`config.mk`:
```
export PLATFORM = ihp-sg13g2
export DESIGN_NAME = impulse_receiver
export DESIGN_NICKNAME = d
export VERILOG_FILES = /design/src/rtl/impulse_receiver.sv
export SDC_FILE = /design/constraint.sdc
export NUM_CORES = 1
export LEC_CHECK = 0
export BUFFER_PORTS_ARGS = -buffer_cell sg13g2_buf_2
export CAP_MARGIN = 20
export CORE_AREA = 18 18 81 84
export DETAILED_ROUTE_END_ITERATION = 6
export DIE_AREA = 0 0 99 102
export GPL_ROUTABILITY_DRIVEN = 0
export PLACE_DENSITY = 0.65
export SYNTH_ARGS = -nofsm -noshare
export SYNTH_HDL_FRONTEND = slang
export SYNTH_SLANG_ARGS = --single-unit
```
`constraint.sdc`:
```
create_clock -name clock -period 0.8 [get_ports clock]
set_input_delay 0.16 -clock clock [delete_from_list [all_inputs] [get_ports clock]]
set_output_delay 0.16 -clock clock [all_outputs]
set_load 0.01 [all_outputs]
```
`src/rtl/impulse_receiver.sv`:
```
// Impulse link receiver: synchronizes x, measures each impulse width and hands it over dav_/rfd.
// Optional macro IMPULSE_RECEIVER_TIMEOUT_EN reports over-long impulses at MAX_W+1 cycles.
module impulse_receiver #(
    parameter int unsigned MIN_W = 2,
    parameter int unsigned MAX_W = 8,
    parameter int unsigned CNT_W = 4
) (
    input  logic             clock,
    input  logic             reset_,
    input  logic             x,
    input  logic             rfd,
    output logic             z,
    output logic [CNT_W-1:0] width,
    output logic             dav_,
    output logic             err,
    output logic             ovr
);

    localparam logic [CNT_W-1:0] MinCnt = CNT_W'(MIN_W);
    localparam logic [CNT_W-1:0] MaxCnt = CNT_W'(MAX_W);
    localparam logic [CNT_W-1:0] OneCnt = CNT_W'(1);

    typedef enum logic [2:0] {StIdle, StMeas, StAck, StRel, StLow} state_t;

    state_t           state;
    logic [CNT_W-1:0] cnt;
    logic             sync1, s, sp;
    logic [1:0]       fill;
    logic             armed;
    logic             rise;

    // The reset zeros in the sync chain are not samples of x, so arming waits until s is real.
    assign rise = armed & s & ~sp;

    always_ff @(posedge clock or negedge reset_) begin
        if (!reset_) begin
            state <= StIdle;
            cnt   <= '0;
            sync1 <= 1'b0;
            s     <= 1'b0;
            sp    <= 1'b0;
            fill  <= 2'b00;
            armed <= 1'b0;
            z     <= 1'b0;
            width <= '0;
            dav_  <= 1'b1;
            err   <= 1'b0;
            ovr   <= 1'b0;
        end else begin
            sync1 <= x;
            s     <= sync1;
            sp    <= s;
            fill  <= {fill[0], 1'b1};
            if (fill[1] && !s) armed <= 1'b1;
            err <= 1'b0;
            case (state)
                StIdle: begin
                    if (rise) begin
                        state <= StMeas;
                        cnt   <= OneCnt;
                    end
                end
                StMeas: begin
                    if (s) begin
`ifdef IMPULSE_RECEIVER_TIMEOUT_EN
                        if (cnt >= MaxCnt) begin
                            err   <= 1'b1;
                            state <= StLow;
                        end else begin
                            cnt <= cnt + OneCnt;
                        end
`else
                        if (cnt <= MaxCnt) cnt <= cnt + OneCnt;
`endif
                    end else if (cnt >= MinCnt && cnt <= MaxCnt) begin
                        z     <= ~z;
                        width <= cnt;
                        dav_  <= 1'b0;
                        state <= StAck;
                    end else begin
                        err   <= 1'b1;
                        state <= StIdle;
                    end
                end
                StAck: begin
                    if (rise) ovr <= 1'b1;
                    if (!rfd) begin
                        dav_  <= 1'b1;
                        state <= StRel;
                    end
                end
                StRel: begin
                    if (rise) ovr <= 1'b1;
                    if (rfd) state <= StIdle;
                end
                StLow: begin
                    if (!s) state <= StIdle;
                end
                default: state <= StIdle;
            endcase
        end
    end

endmodule
```
==> out/results.tsv, run 1 <==
stage	metric	value	unit
setup_path	cp_cell_sequence	nand3b_1 > buf_2 > and2_1 > o21ai_1 > o21ai_1	
drt	totalWireLength	3230	um
clock_network	clk_pin_slew_worst_paths	0.06	ns
clock_network	cts-buffers-inserted	5	
drt	post-route-drc-count	0	
yosys	synth_area	1710	um2
final_layout	final_core_util	0.542	
clock_network	worst_skew_pair.late_latency	0.20	ns
yosys	netlist-cell-type-count	21	
setup_path	worst-r2r-cell-count	5	
setup_path	worst_path_max_delay_cell	dfrbpq_2	
floorplanning	die_height	102	um
floorplanning	core_area	4010	um2
clock_network	clock_path_buffers	2	
yosys	synth_area_leaders	dfrbpq_1, o21ai_1, a21oi_1	
clock_network	htree_levels	2	
global_route	overflow	0	
setup_path	regToRegSetupSlack	-0.06	ns
floorplanning	floorplan.rows	17	
timing	report.final.hold_viol_count	0	
yosys	synth_top_area_share	0.573	
yosys	syn_avg_cell_area	18.4	um2
setup_path	cpMostUsedCell	o21ai_1	
final_layout	fill_cells	226	
drt	metal3RoutedLength	1300	um
clock_network	tritoncts	done	
global_route	first_pass_grt_wire_length	5340	um
timing	worst_slack	-0.0649	ns
timing	max_slew_margin	0.927	
global_route	grt_usage	0.0496	
global_route	grt_pass1_vias	833	
timing	worst_hold_slack	0.0419	ns
yosys	synth_fp_nets	97	
pwr	power_leakage	128	nW
final_layout	nets	146	
timing	rsz0062_at_grt	true	
drt	num_vias	832	
drt	drt-initial-drc-count	89	
final_layout	areaGrowthSynthToFinish	26.9	%
floorplanning	ios	12	
setup_path	crit_start	cnt[3]	
drt	drt-pass1-iter-count	4	
timing	setup-violations-final	11	
drt	antenna_viol_nets_final	0	
clock_network	number_of_clock_sinks_seen_by_cts	20	
floorplanning	tap_cells	0	
timing	timing.clock.skew	0.00834	ns
timing	fanout_violations	0	
yosys	synth_warnings	1	
status	run_status	finished with violations	
setup_path	crit_fanout	4	
drt	metal2_wire_length	1870	um
timing	timing_max_transition_violations_final	0	
timing	final.setup.tns	-0.460	ns
final_layout	antenna-diode-count	0	
timing	fin_crit_sh	1.08	
clock_network	clock_tree.root_cell	buf_2	
pwr	peakVddDrop	16.6	mV
placed_design	place_hpwl	2290	um
drt	detail_route.vias_per_cell	5.82	
setup_path	critical_path.startpoint_type	flop	
status	failed_checks	setup timing	
timing	fin_crit	0.865	ns
run	max-cap-violations	0	
hold_path	class_of_the_worst_hold_path	in -> reg	
timing	max_freq	1160	MHz
placed_design	port_buffers	11	
global_route	grt_antenna_before_repair	0	
floorplanning	die_area	10100	um2
drt	detailroute.wirelength.metal4	63	um
floorplanning	die-width	99	um
drt	highest-signal-layer	Metal4	
setup_path	worstReg2RegStart	cnt[3]	
setup_path	worst_path_largest_cell_delay	0.20	ns
setup_path	worst-endpoint-arrival	0.94	ns
setup_path	crit_type	reg -> reg	
yosys	netlist_instances	93	
yosys	ys_seq_elements	20	
setup_path	regToRegEndpoint	cnt[1]	
clock_network	cts_hold_buffers	0	
setup_path	required	0.88	ns
pwr	cellPowerDensity	1660	nW/um2
yosys	yosysSeqAreaShare	0.573	
setup_path	worst_setup_path_endpoint	cnt[1]	
setup_path	cp-end-kind	flop	
floorplanning	initial_utilization	0.427	
final_layout	share_of_post_route_cells_with_drive_strength_above_1	0.301	
timing	max_slew.worst_pin.slew	0.183	ns
yosys	synth_top_cell_by_area	dfrbpq_1	
drt	wl_per_cell	22.6	um
global_route	grt_max_degree	9	
==> cells in the mapped netlist <==
master    instances
nand3b_1          2
buf_2             1
nand2b_2          2
nand2_1           4
xor2_1            2
dfrbpq_1         20
a21o_1            5
o21ai_1          12
nand3_1           6
a22oi_1           3
and2_1            1
or2_1             1
a21oi_1           9
nand2b_1          5
buf_8             3
nor3_1            4
nor2_1            3
or4_1             1
inv_1             5
tiehi             1
nor2b_1           3
==> logic make-up (layout without fill, tap and decap cells) <==
kind of cell	Yosys count	count (layout)	synth area share
AND/OR/NAND/NOR	32	32	0.176
AO/OA/AOI/OAI	29	29	0.167
flip-flops	20	20	0.573
buffers and inverters	9	59	0.0626
XOR/XNOR	2	2	0.0170
other	1	1	0.00424
==> worst max-delay path, delay by kind of cell, from the launching register on <==
kind	cells	cell delay, ns
compound gates	2	0.15
flops	1	0.20
simple gates	2	0.27
buf+inv	1	0.14
==> routing by layer <==
layer,vias to the layer above,GRT usage
Metal3,20,0.0699
Metal2,378,0.135
Metal1,434,-
Metal4,0,0
Metal5,-,0
==> where the power goes <==
| group | switching [mW] | internal (mW) |
|---|---|---|
| registers | 0.131 | 1.72 |
| clock network | 0.226 | 0.166 |
| logic | 0.683 | 0.675 |
| total | 1.04 | 2.57 |
==> placed cells by master, fill, tap and decap left out <==
cell type | netlist | layout
a21o_1 | 5 | 5
a21oi_1 | 9 | 8
a21oi_2 | 0 | 1
a22oi_1 | 3 | 3
and2_1 | 1 | 1
buf_1 | 0 | 25
buf_2 | 1 | 23
buf_4 | 0 | 4
buf_8 | 3 | 2
dfrbpq_1 | 20 | 15
dfrbpq_2 | 0 | 5
inv_1 | 5 | 4
inv_2 | 0 | 1
nand2_1 | 4 | 4
nand2b_1 | 5 | 5
nand2b_2 | 2 | 2
nand3_1 | 6 | 6
nand3b_1 | 2 | 2
nor2_1 | 3 | 2
nor2_2 | 0 | 1
nor2b_1 | 3 | 2
nor2b_2 | 0 | 1
nor3_1 | 4 | 1
nor3_2 | 0 | 3
o21ai_1 | 12 | 12
or2_1 | 1 | 1
or4_1 | 1 | 1
tiehi | 1 | 1
xor2_1 | 2 | 2
==> through the flow <==
stage          total power [mW]  cell area (um2)  instances  worst slack [ns]
2_1_floorplan              2.59             1720         93           -0.0356
3_3_place_gp               2.93             1940        124          0.000369
3_5_place_dp               2.99             1940        124           -0.0197
4_1_cts                    3.46             2070        138           -0.0306
5_1_grt                    3.83             2170        143            -0.145
6_report                   3.61             2170        143           -0.0649
==> area by class of cell <==
class | instances | area, um2 | share of cell area
inverter | 5 | 29.0 | 0.0134
tie | 1 | 7.26 | 0.00334
multi-input combinational | 63 | 651 | 0.300
sequential | 20 | 989 | 0.455
timing repair buffer | 46 | 428 | 0.197
clock buffer | 8 | 67.1 | 0.0309
==> worst min-delay path by stage <==
stage | startpoint | endpoint | depth (start not counted)
3_5_place_dp | fill[0] | fill[1] | 0
6_report | x | sync1 | 1
4_1_cts | x | sync1 | 1
3_3_place_gp | fill[0] | fill[1] | 0
2_1_floorplan | fill[0] | fill[1] | 0
5_1_grt | x | sync1 | 1
==> what timing repair did <==
action	4_1_cts	5_1_grt
setup buffers	6	6
resized for setup	6	14
endpoints found under the setup margin	10	12
pin swaps	5	10
cloned	0	0
==> sequential cells by signal, indices dropped and copies added, names as in the netlist <==
name   cells
armed      1
cnt        4
dav_       1
err        1
fill       2
ovr        1
s          1
sp         1
state      2
sync1      1
width      4
z          1
Note: power is estimated with default switching activity, not from simulation.
==> run 2: changes to the inputs <==
--- a/config.mk
+++ b/config.mk
@@ -11,7 +11,8 @@
 export DETAILED_ROUTE_END_ITERATION = 6
 export DIE_AREA = 0 0 99 102
 export GPL_ROUTABILITY_DRIVEN = 0
-export PLACE_DENSITY = 0.65
+export PLACE_DENSITY = 0.62
+export SETUP_SLACK_MARGIN = 0.02
 export SYNTH_ARGS = -nofsm -noshare
 export SYNTH_HDL_FRONTEND = slang
 export SYNTH_SLANG_ARGS = --single-unit
==> constraint.sdc (replaced) <==
create_clock -name clock -period 0.9 [get_ports clock]
set_input_delay 0.18 -clock clock [delete_from_list [all_inputs] [get_ports clock]]
set_output_delay 0.18 -clock clock [all_outputs]
set_load 0.01 [all_outputs]
==> run 2 against run 1 <==
Net effect:
- final area shrank 6.3%
- die area is the same
- via count shrank 1.1%
- global-route usage shrank 0.69 points
- maximum frequency shrank 2.8%
- register-to-register slack gained 0.08 ns
- clock power shrank 27%
- utilization shrank 3.4 points
- routed wire length shrank 3.0%
- worst setup slack gained 0.075 ns
- the flow now finishes without violations
- combinational power shrank 23%
==> out/results.tsv, run 2 (same netlist as run 1, synthesis figures left out) <==
stage	metric	value	unit	change
pwr	totalPowerFinal	3.01	mW	was 3.61 mW
final_layout	mostFrequentLayoutCells	buf_2, buf_1, dfrbpq_1, o21ai_1, a21oi_1		was buf_1, buf_2, dfrbpq_1, o21ai_1, a21oi_1
drt	detail_route.vias_per_cell	6.14		was 5.82
global_route	grt_max_degree	9		unchanged
clock_network	number_of_clock_sinks_seen_by_cts	20		unchanged
drt	metal2_wire_length	1720	um	was 1870 um
timing	max_slew.worst_pin.slew	0.151	ns	was 0.183 ns
final_layout	areaGrowthSynthToFinish	19.0	%	was 26.9%
timing	timing.clock.skew	0.00489	ns	was 0.00834 ns
timing	fanout_violations	0		unchanged
setup_path	cp-end-kind	flop		unchanged
final_layout	nets	140		was 146
timing	worst_hold_slack	0.0777	ns	was 0.0419 ns
timing	max_freq	1120	MHz	was 1160 MHz
final_layout	final-seq-area	989	um2	unchanged
final_layout	share_of_post_route_cells_with_drive_strength_above_1	0.276		was 0.301
setup_path	required	0.97	ns	was 0.88 ns
floorplanning	die-width	99	um	unchanged
setup_path	worst-endpoint-arrival	0.96	ns	was 0.94 ns
drt	antenna_viol_nets_final	0		unchanged
setup_path	crit_start	cnt[2]		was cnt[3]
setup_path	cp_cell_sequence	buf_2 > or2_1 > buf_2 > nand2b_1 > nand3_1 > nand3_1		was nand3b_1 > buf_2 > and2_1 > o21ai_1 > o21ai_1
timing	rsz0062_at_grt	true		unchanged
final_layout	layout.cells.most_common	buf_2		was buf_1
placed_design	place_hpwl	2060	um	was 2290 um
drt	drt-initial-drc-count	96		was 89
floorplanning	ios	12		unchanged
setup_path	worst-r2r-cell-count	6		was 5
drt	detailroute.wirelength.metal4	160	um	was 63 um
hold_path	class_of_the_worst_hold_path	in -> reg		unchanged
floorplanning	die_area	10100	um2	unchanged
drt	drt-pass1-iter-count	4		unchanged
clock_network	clock_path_buffers	2		unchanged
setup_path	critical_path_buf_inv_count	2		was 1
global_route	grt_pass1_vias	751		was 833
setup_path	worst_path_largest_cell_delay	0.21	ns	was 0.20 ns
setup_path	worstReg2RegStart	cnt[2]		was cnt[3]
final_layout	multi_input_comb_area	637	um2	was 651 um2
timing	worst_slack	0.0104	ns	was -0.0649 ns
status	run_status	finished, final reports clean		was finished with violations
timing	fin_crit	0.890	ns	was 0.865 ns
pwr	cellPowerDensity	1480	nW/um2	was 1660 nW/um2
setup_path	crit_fanout	4		unchanged
floorplanning	initial_utilization	0.427		unchanged
timing	setup-violations-final	0		was 11
floorplanning	core_area	4010	um2	unchanged
pwr	peakVddDrop	7.10	mV	was 16.6 mV
drt	metal3RoutedLength	1250	um	was 1300 um
clock_network	cts_hold_buffers	0		unchanged
clock_network	clock_tree.root_cell	buf_2		unchanged
placed_design	port_buffers	11		unchanged
timing	fin_crit_sh	0.988		was 1.08
final_layout	fill_cells	226		unchanged
placed_design	place_ws	0.0404	ns	was -0.0197 ns
final_layout	final_core_util	0.508		was 0.542
drt	post-route-drc-count	0		unchanged
clock_network	clk_pin_slew_worst_paths	0.06	ns	about the same
setup_path	critical-path-top-delay-family	simple AND/OR/NAND/NOR gates		unchanged
timing	timing_max_transition_violations_final	0		unchanged
global_route	overflow	0		unchanged
final_layout	antenna-diode-count	0		unchanged
pwr	power_leakage	135	nW	was 128 nW
final_layout	largest_registers_ranked_by_flip_flop_count	cnt (4), width (4)		unchanged
global_route	grt_antenna_before_repair	0		unchanged
floorplanning	floorplan.rows	17		unchanged
clock_network	htree_levels	2		unchanged
clock_network	worst_skew_pair.late_latency	0.19	ns	was 0.20 ns
setup_path	critical_path_depth	6		was 5
drt	totalWireLength	3130	um	was 3230 um
clock_network	cts-buffers-inserted	5		unchanged
floorplanning	tap_cells	0		unchanged
floorplanning	die_height	102	um	unchanged
global_route	grt_usage	0.0428		was 0.0496
clock_network	tritoncts	done		unchanged
setup_path	regToRegSetupSlack	0.01	ns	was -0.06 ns
setup_path	critical_path.startpoint_type	flop		unchanged
timing	max_slew_margin	0.940		was 0.927
drt	wl_per_cell	23.4	um	was 22.6 um
setup_path	worst_path_max_delay_cell	dfrbpq_2		unchanged
timing	report.final.hold_viol_count	0		unchanged
drt	num_vias	823		was 832
run	max-cap-violations	0		unchanged
global_route	first_pass_grt_wire_length	4460	um	was 5340 um
setup_path	regToRegEndpoint	width[2]		was cnt[1]
setup_path	worst_setup_path_endpoint	width[2]		was cnt[1]
drt	highest-signal-layer	Metal4		unchanged
setup_path	crit_type	reg -> reg		unchanged
-- run 2: worst min path at each step --
stage	from	to	slack, ns	cells past startpoint
global route	x	sync1	0.04	1
floorplan	fill[0]	fill[1]	0.18	0
detailed placement	sync1	s	0.18	0
finish	x	sync1	0.08	1
global placement	fill[0]	fill[1]	0.18	0
CTS	x	sync1	0.07	1
-- run 2: power by group --
part / switching, mW / internal (mW)
Combinational: 0.545 / 0.507
Clock: 0.177 / 0.111
Sequential: 0.138 / 1.54
Total: 0.860 / 2.15
-- run 2: repair_timing --
action                                  in CTS  in global routing
gates cloned                                 0                  0
setup buffers                                0                 13
endpoints found under the setup margin       1                 11
pin swaps                                    0                  7
gates resized for setup                      1                 13
-- run 2: metrics by stage --
step / setup TNS (ns) / cell area [um2] / instances
floorplan: 0 / 1710 / 93
global placement: 0 / 1860 / 116
detailed placement: 0 / 1860 / 116
CTS: 0 / 1910 / 121
global route: -0.221 / 2040 / 134
finish: 0 / 2040 / 134
-- run 2: routing by layer --
| layer | global-route usage | vias up |
|---|---|---|
| Metal1 | - | 417 |
| Metal2 | 0.103 | 378 |
| Metal3 | 0.0695 | 28 |
| Metal4 | 0.00141 | 0 |
| Metal5 | 0 | - |
-- run 2: worst reg2reg max path, stage by stage (launching register included) --
cell,delay [ns]
dfrbpq_2,0.21
buf_2,0.09
or2_1,0.12
buf_2,0.10
nand2b_1,0.11
nand3_1,0.07
nand3_1,0.08
-- run 2: cell type report --
| cell class | count | area share |
|---|---|---|
| tie | 1 | 0.00357 |
| inverter | 5 | 0.0134 |
| clock buffer | 5 | 0.0223 |
| multi-input combinational | 63 | 0.313 |
| sequential | 20 | 0.486 |
| timing repair buffer | 40 | 0.162 |
==> run 3: changes to the inputs <==
--- a/config.mk
+++ b/config.mk
@@ -7,9 +7,9 @@
 export LEC_CHECK = 0
 export BUFFER_PORTS_ARGS = -buffer_cell sg13g2_buf_2
 export CAP_MARGIN = 20
-export CORE_AREA = 18 18 81 84
+export CORE_AREA = 20 20 83 86
 export DETAILED_ROUTE_END_ITERATION = 6
-export DIE_AREA = 0 0 99 102
+export DIE_AREA = 0 0 103 106
 export GPL_ROUTABILITY_DRIVEN = 0
 export PLACE_DENSITY = 0.62
 export SETUP_SLACK_MARGIN = 0.02
==> run 3 against run 2 <==
Net effect:
- maximum frequency up 0.44%
- register-to-register slack barely moved
- combinational power shrank 10%
- highest routed layer unchanged
- sequential share of layout area is 2.0 points higher
- routed wire length is 16% lower
- critical endpoint is now cnt[2]
- flip-flop and latch count unchanged
- worst setup slack improved by 0.0039 ns
==> out/results.tsv, run 3 (same netlist as run 1, synthesis figures left out) <==
stage	metric	value	unit	change
setup_path	crit_type	reg -> reg		unchanged
timing	max_slew.worst_pin.slew	0.147	ns	was 0.151 ns
pwr	share_seq_of_total_power	0.578		was 0.555
setup_path	worst-r2r-cell-count	5		was 6
final_layout	mostFrequentLayoutCells	buf_2, dfrbpq_1, o21ai_1, buf_1, a21oi_1		was buf_2, buf_1, dfrbpq_1, o21ai_1, a21oi_1
pwr	clockPowerShare	0.098		was 0.096
placed_design	place_hpwl	1940	um	was 2060 um
drt	drt-pass1-iter-count	4		unchanged
pwr	power_leakage	122	nW	was 135 nW
timing	rsz0062_at_grt	true		unchanged
setup_path	crit_fanout	7		was 4
floorplanning	die-width	103	um	was 99 um
drt	num_vias	761		was 823
final_layout	final_cell_area	1950	um2	was 2040 um2
floorplanning	tap_cells	0		unchanged
pwr	power_frac_comb	0.324		was 0.349
setup_path	critical_path.startpoint_type	flop		unchanged
placed_design	port_buffers	11		unchanged
timing	max_slew_margin	0.941		was 0.940
final_layout	antenna-diode-count	0		unchanged
pwr	internal_power	2.11	mW	was 2.15 mW
floorplanning	die_height	106	um	was 102 um
clock_network	clock_path_buffers	2		unchanged
floorplanning	initial_utilization	0.453		was 0.427
timing	setup-violations-final	0		unchanged
run	max-cap-violations	0		unchanged
clock_network	clock_tree.root_cell	buf_2		unchanged
setup_path	cp-end-kind	flop		unchanged
global_route	first_pass_grt_wire_length	4230	um	was 4460 um
setup_path	worst-endpoint-arrival	0.96	ns	about the same
drt	post-route-drc-count	0		unchanged
global_route	overflow	0		unchanged
pwr	p_switching	0.799	mW	was 0.860 mW
clock_network	clk_pin_slew_worst_paths	0.05	ns	was 0.06 ns
timing	timing.clock.skew	0.00516	ns	was 0.00489 ns
clock_network	tritoncts	done		unchanged
drt	drt-initial-drc-count	58		was 96
status	run_status	finished, final reports clean		unchanged
setup_path	critical-path-top-delay-family	simple AND/OR/NAND/NOR gates		unchanged
final_layout	share_of_post_route_cells_with_drive_strength_above_1	0.285		was 0.276
clock_network	htree_levels	2		unchanged
clock_network	cts-buffers-inserted	5		unchanged
pwr	cellPowerDensity	1490	nW/um2	was 1480 nW/um2
setup_path	worst_path_largest_cell_delay	0.22	ns	was 0.21 ns
setup_path	worst_path_max_delay_cell	dfrbpq_2		unchanged
floorplanning	die_area	10900	um2	was 10100 um2
final_layout	nets	129		was 140
hold_path	min_delay_path_depth	1		unchanged
drt	detail_route.vias_per_cell	6.19		was 6.14
timing	fanout_violations	0		unchanged
timing	report.final.hold_viol_count	0		unchanged
clock_network	number_of_clock_sinks_seen_by_cts	20		unchanged
final_layout	layout.cells.most_common	buf_2		unchanged
placed_design	post_dp_cell_area	1840	um2	was 1860 um2
final_layout	largest_registers_ranked_by_flip_flop_count	cnt (4), width (4)		unchanged
timing	fin_crit	0.886	ns	was 0.890 ns
floorplanning	core_area	3770	um2	was 4010 um2
setup_path	cp_cell_sequence	nand3b_1 > buf_1 > or4_1 > a21oi_2 > a21o_1		was buf_2 > or2_1 > buf_2 > nand2b_1 > nand3_1 > nand3_1
global_route	grt_pass1_vias	770		was 751
timing	final.setup.tns	0	ns	unchanged
global_route	grt_antenna_before_repair	0		unchanged
hold_path	class_of_the_worst_hold_path	in -> reg		unchanged
floorplanning	ios	12		unchanged
timing	max_freq	1130	MHz	was 1120 MHz
pwr	power.share.switching	0.275		was 0.285
setup_path	critical_path_buf_inv_count	1		was 2
global_route	grt_max_degree	9		unchanged
drt	antenna_viol_nets_final	0		unchanged
global_route	grt_usage	0.0364		was 0.0428
setup_path	critical_path_depth	5		was 6
final_layout	areaGrowthSynthToFinish	14.2	%	was 19.0%
setup_path	required	0.98	ns	was 0.97 ns
floorplanning	floorplan.rows	16		was 17
timing	timing_max_transition_violations_final	0		unchanged
clock_network	worst_skew_pair.late_latency	0.19	ns	about the same
drt	totalWireLength	2640	um	was 3130 um
pwr	peakVddDrop	9.50	mV	was 7.10 mV
timing	fin_crit_sh	0.984		was 0.988
drt	wl_per_cell	21.4	um	was 23.4 um
final_layout	final_core_util	0.518		was 0.508
[run 3: changes by cell type in the layout (fill, tap and decap cells not counted)]
cell and change:
nor2_1 -1, nor2_2 +1, buf_1 -8, buf_2 -3
[run 3: repair_timing]
item	4_1_cts	5_1_grt
setup buffers	0	4
pin swaps	0	1
hold buffers	0	0
gates resized for setup	2	11
setup endpoints to repair	5	11
[run 3: per-layer routing]
layer / GRT usage / routed length [um]
Metal2: 0.0855 / 1330
Metal3: 0.0632 / 1250
Metal4: 0 / 48
Metal5: 0 / 0
[run 3: cell type report]
| class | instances | area (um2) |
|---|---|---|
| fillers | 223 | 1820 |
| clock buffers | 5 | 45.4 |
| multi-input cells | 63 | 640 |
| tie cells | 1 | 7.26 |
| flip-flops and latches | 20 | 989 |
| inverters | 5 | 27.2 |
| repair buffers | 29 | 245 |
[run 3: metrics by stage]
stage / worst slack [ns] / instances / hold slack (ns) / total power [mW]
final: 0.0142 / 123 / 0.0706 / 2.90
after global routing: -0.0245 / 123 / 0.0429 / 3.07
after CTS: 0.0208 / 119 / 0.0656 / 2.84
after detailed placement: 0.0192 / 114 / 0.186 / 2.55
after global placement: 0.0581 / 114 / 0.185 / 2.54
after floorplan: 0.0639 / 93 / 0.184 / 2.29
[run 3: power groups by stage]
stage	Sequential, mW	Combinational, mW	Clock, mW
final	1.68	0.942	0.284
after global routing	1.70	1.05	0.323
after CTS	1.66	0.885	0.292
after detailed placement	1.68	0.868	0
after global placement	1.68	0.864	0
after floorplan	1.68	0.611	0
[run 3: path summary, 6_finish.rpt]
check / from / to / slack [ns]
worst min register to register: fill[0] / fill[1] / 0.20
worst min-delay path: x / sync1 / 0.07
worst max-delay path: cnt[3] / cnt[2] / 0.01
worst max register to register: cnt[3] / cnt[2] / 0.01
max in group asynchronous: reset_ / dav_ / 0.49
min in group asynchronous: reset_ / cnt[3] / 0.21
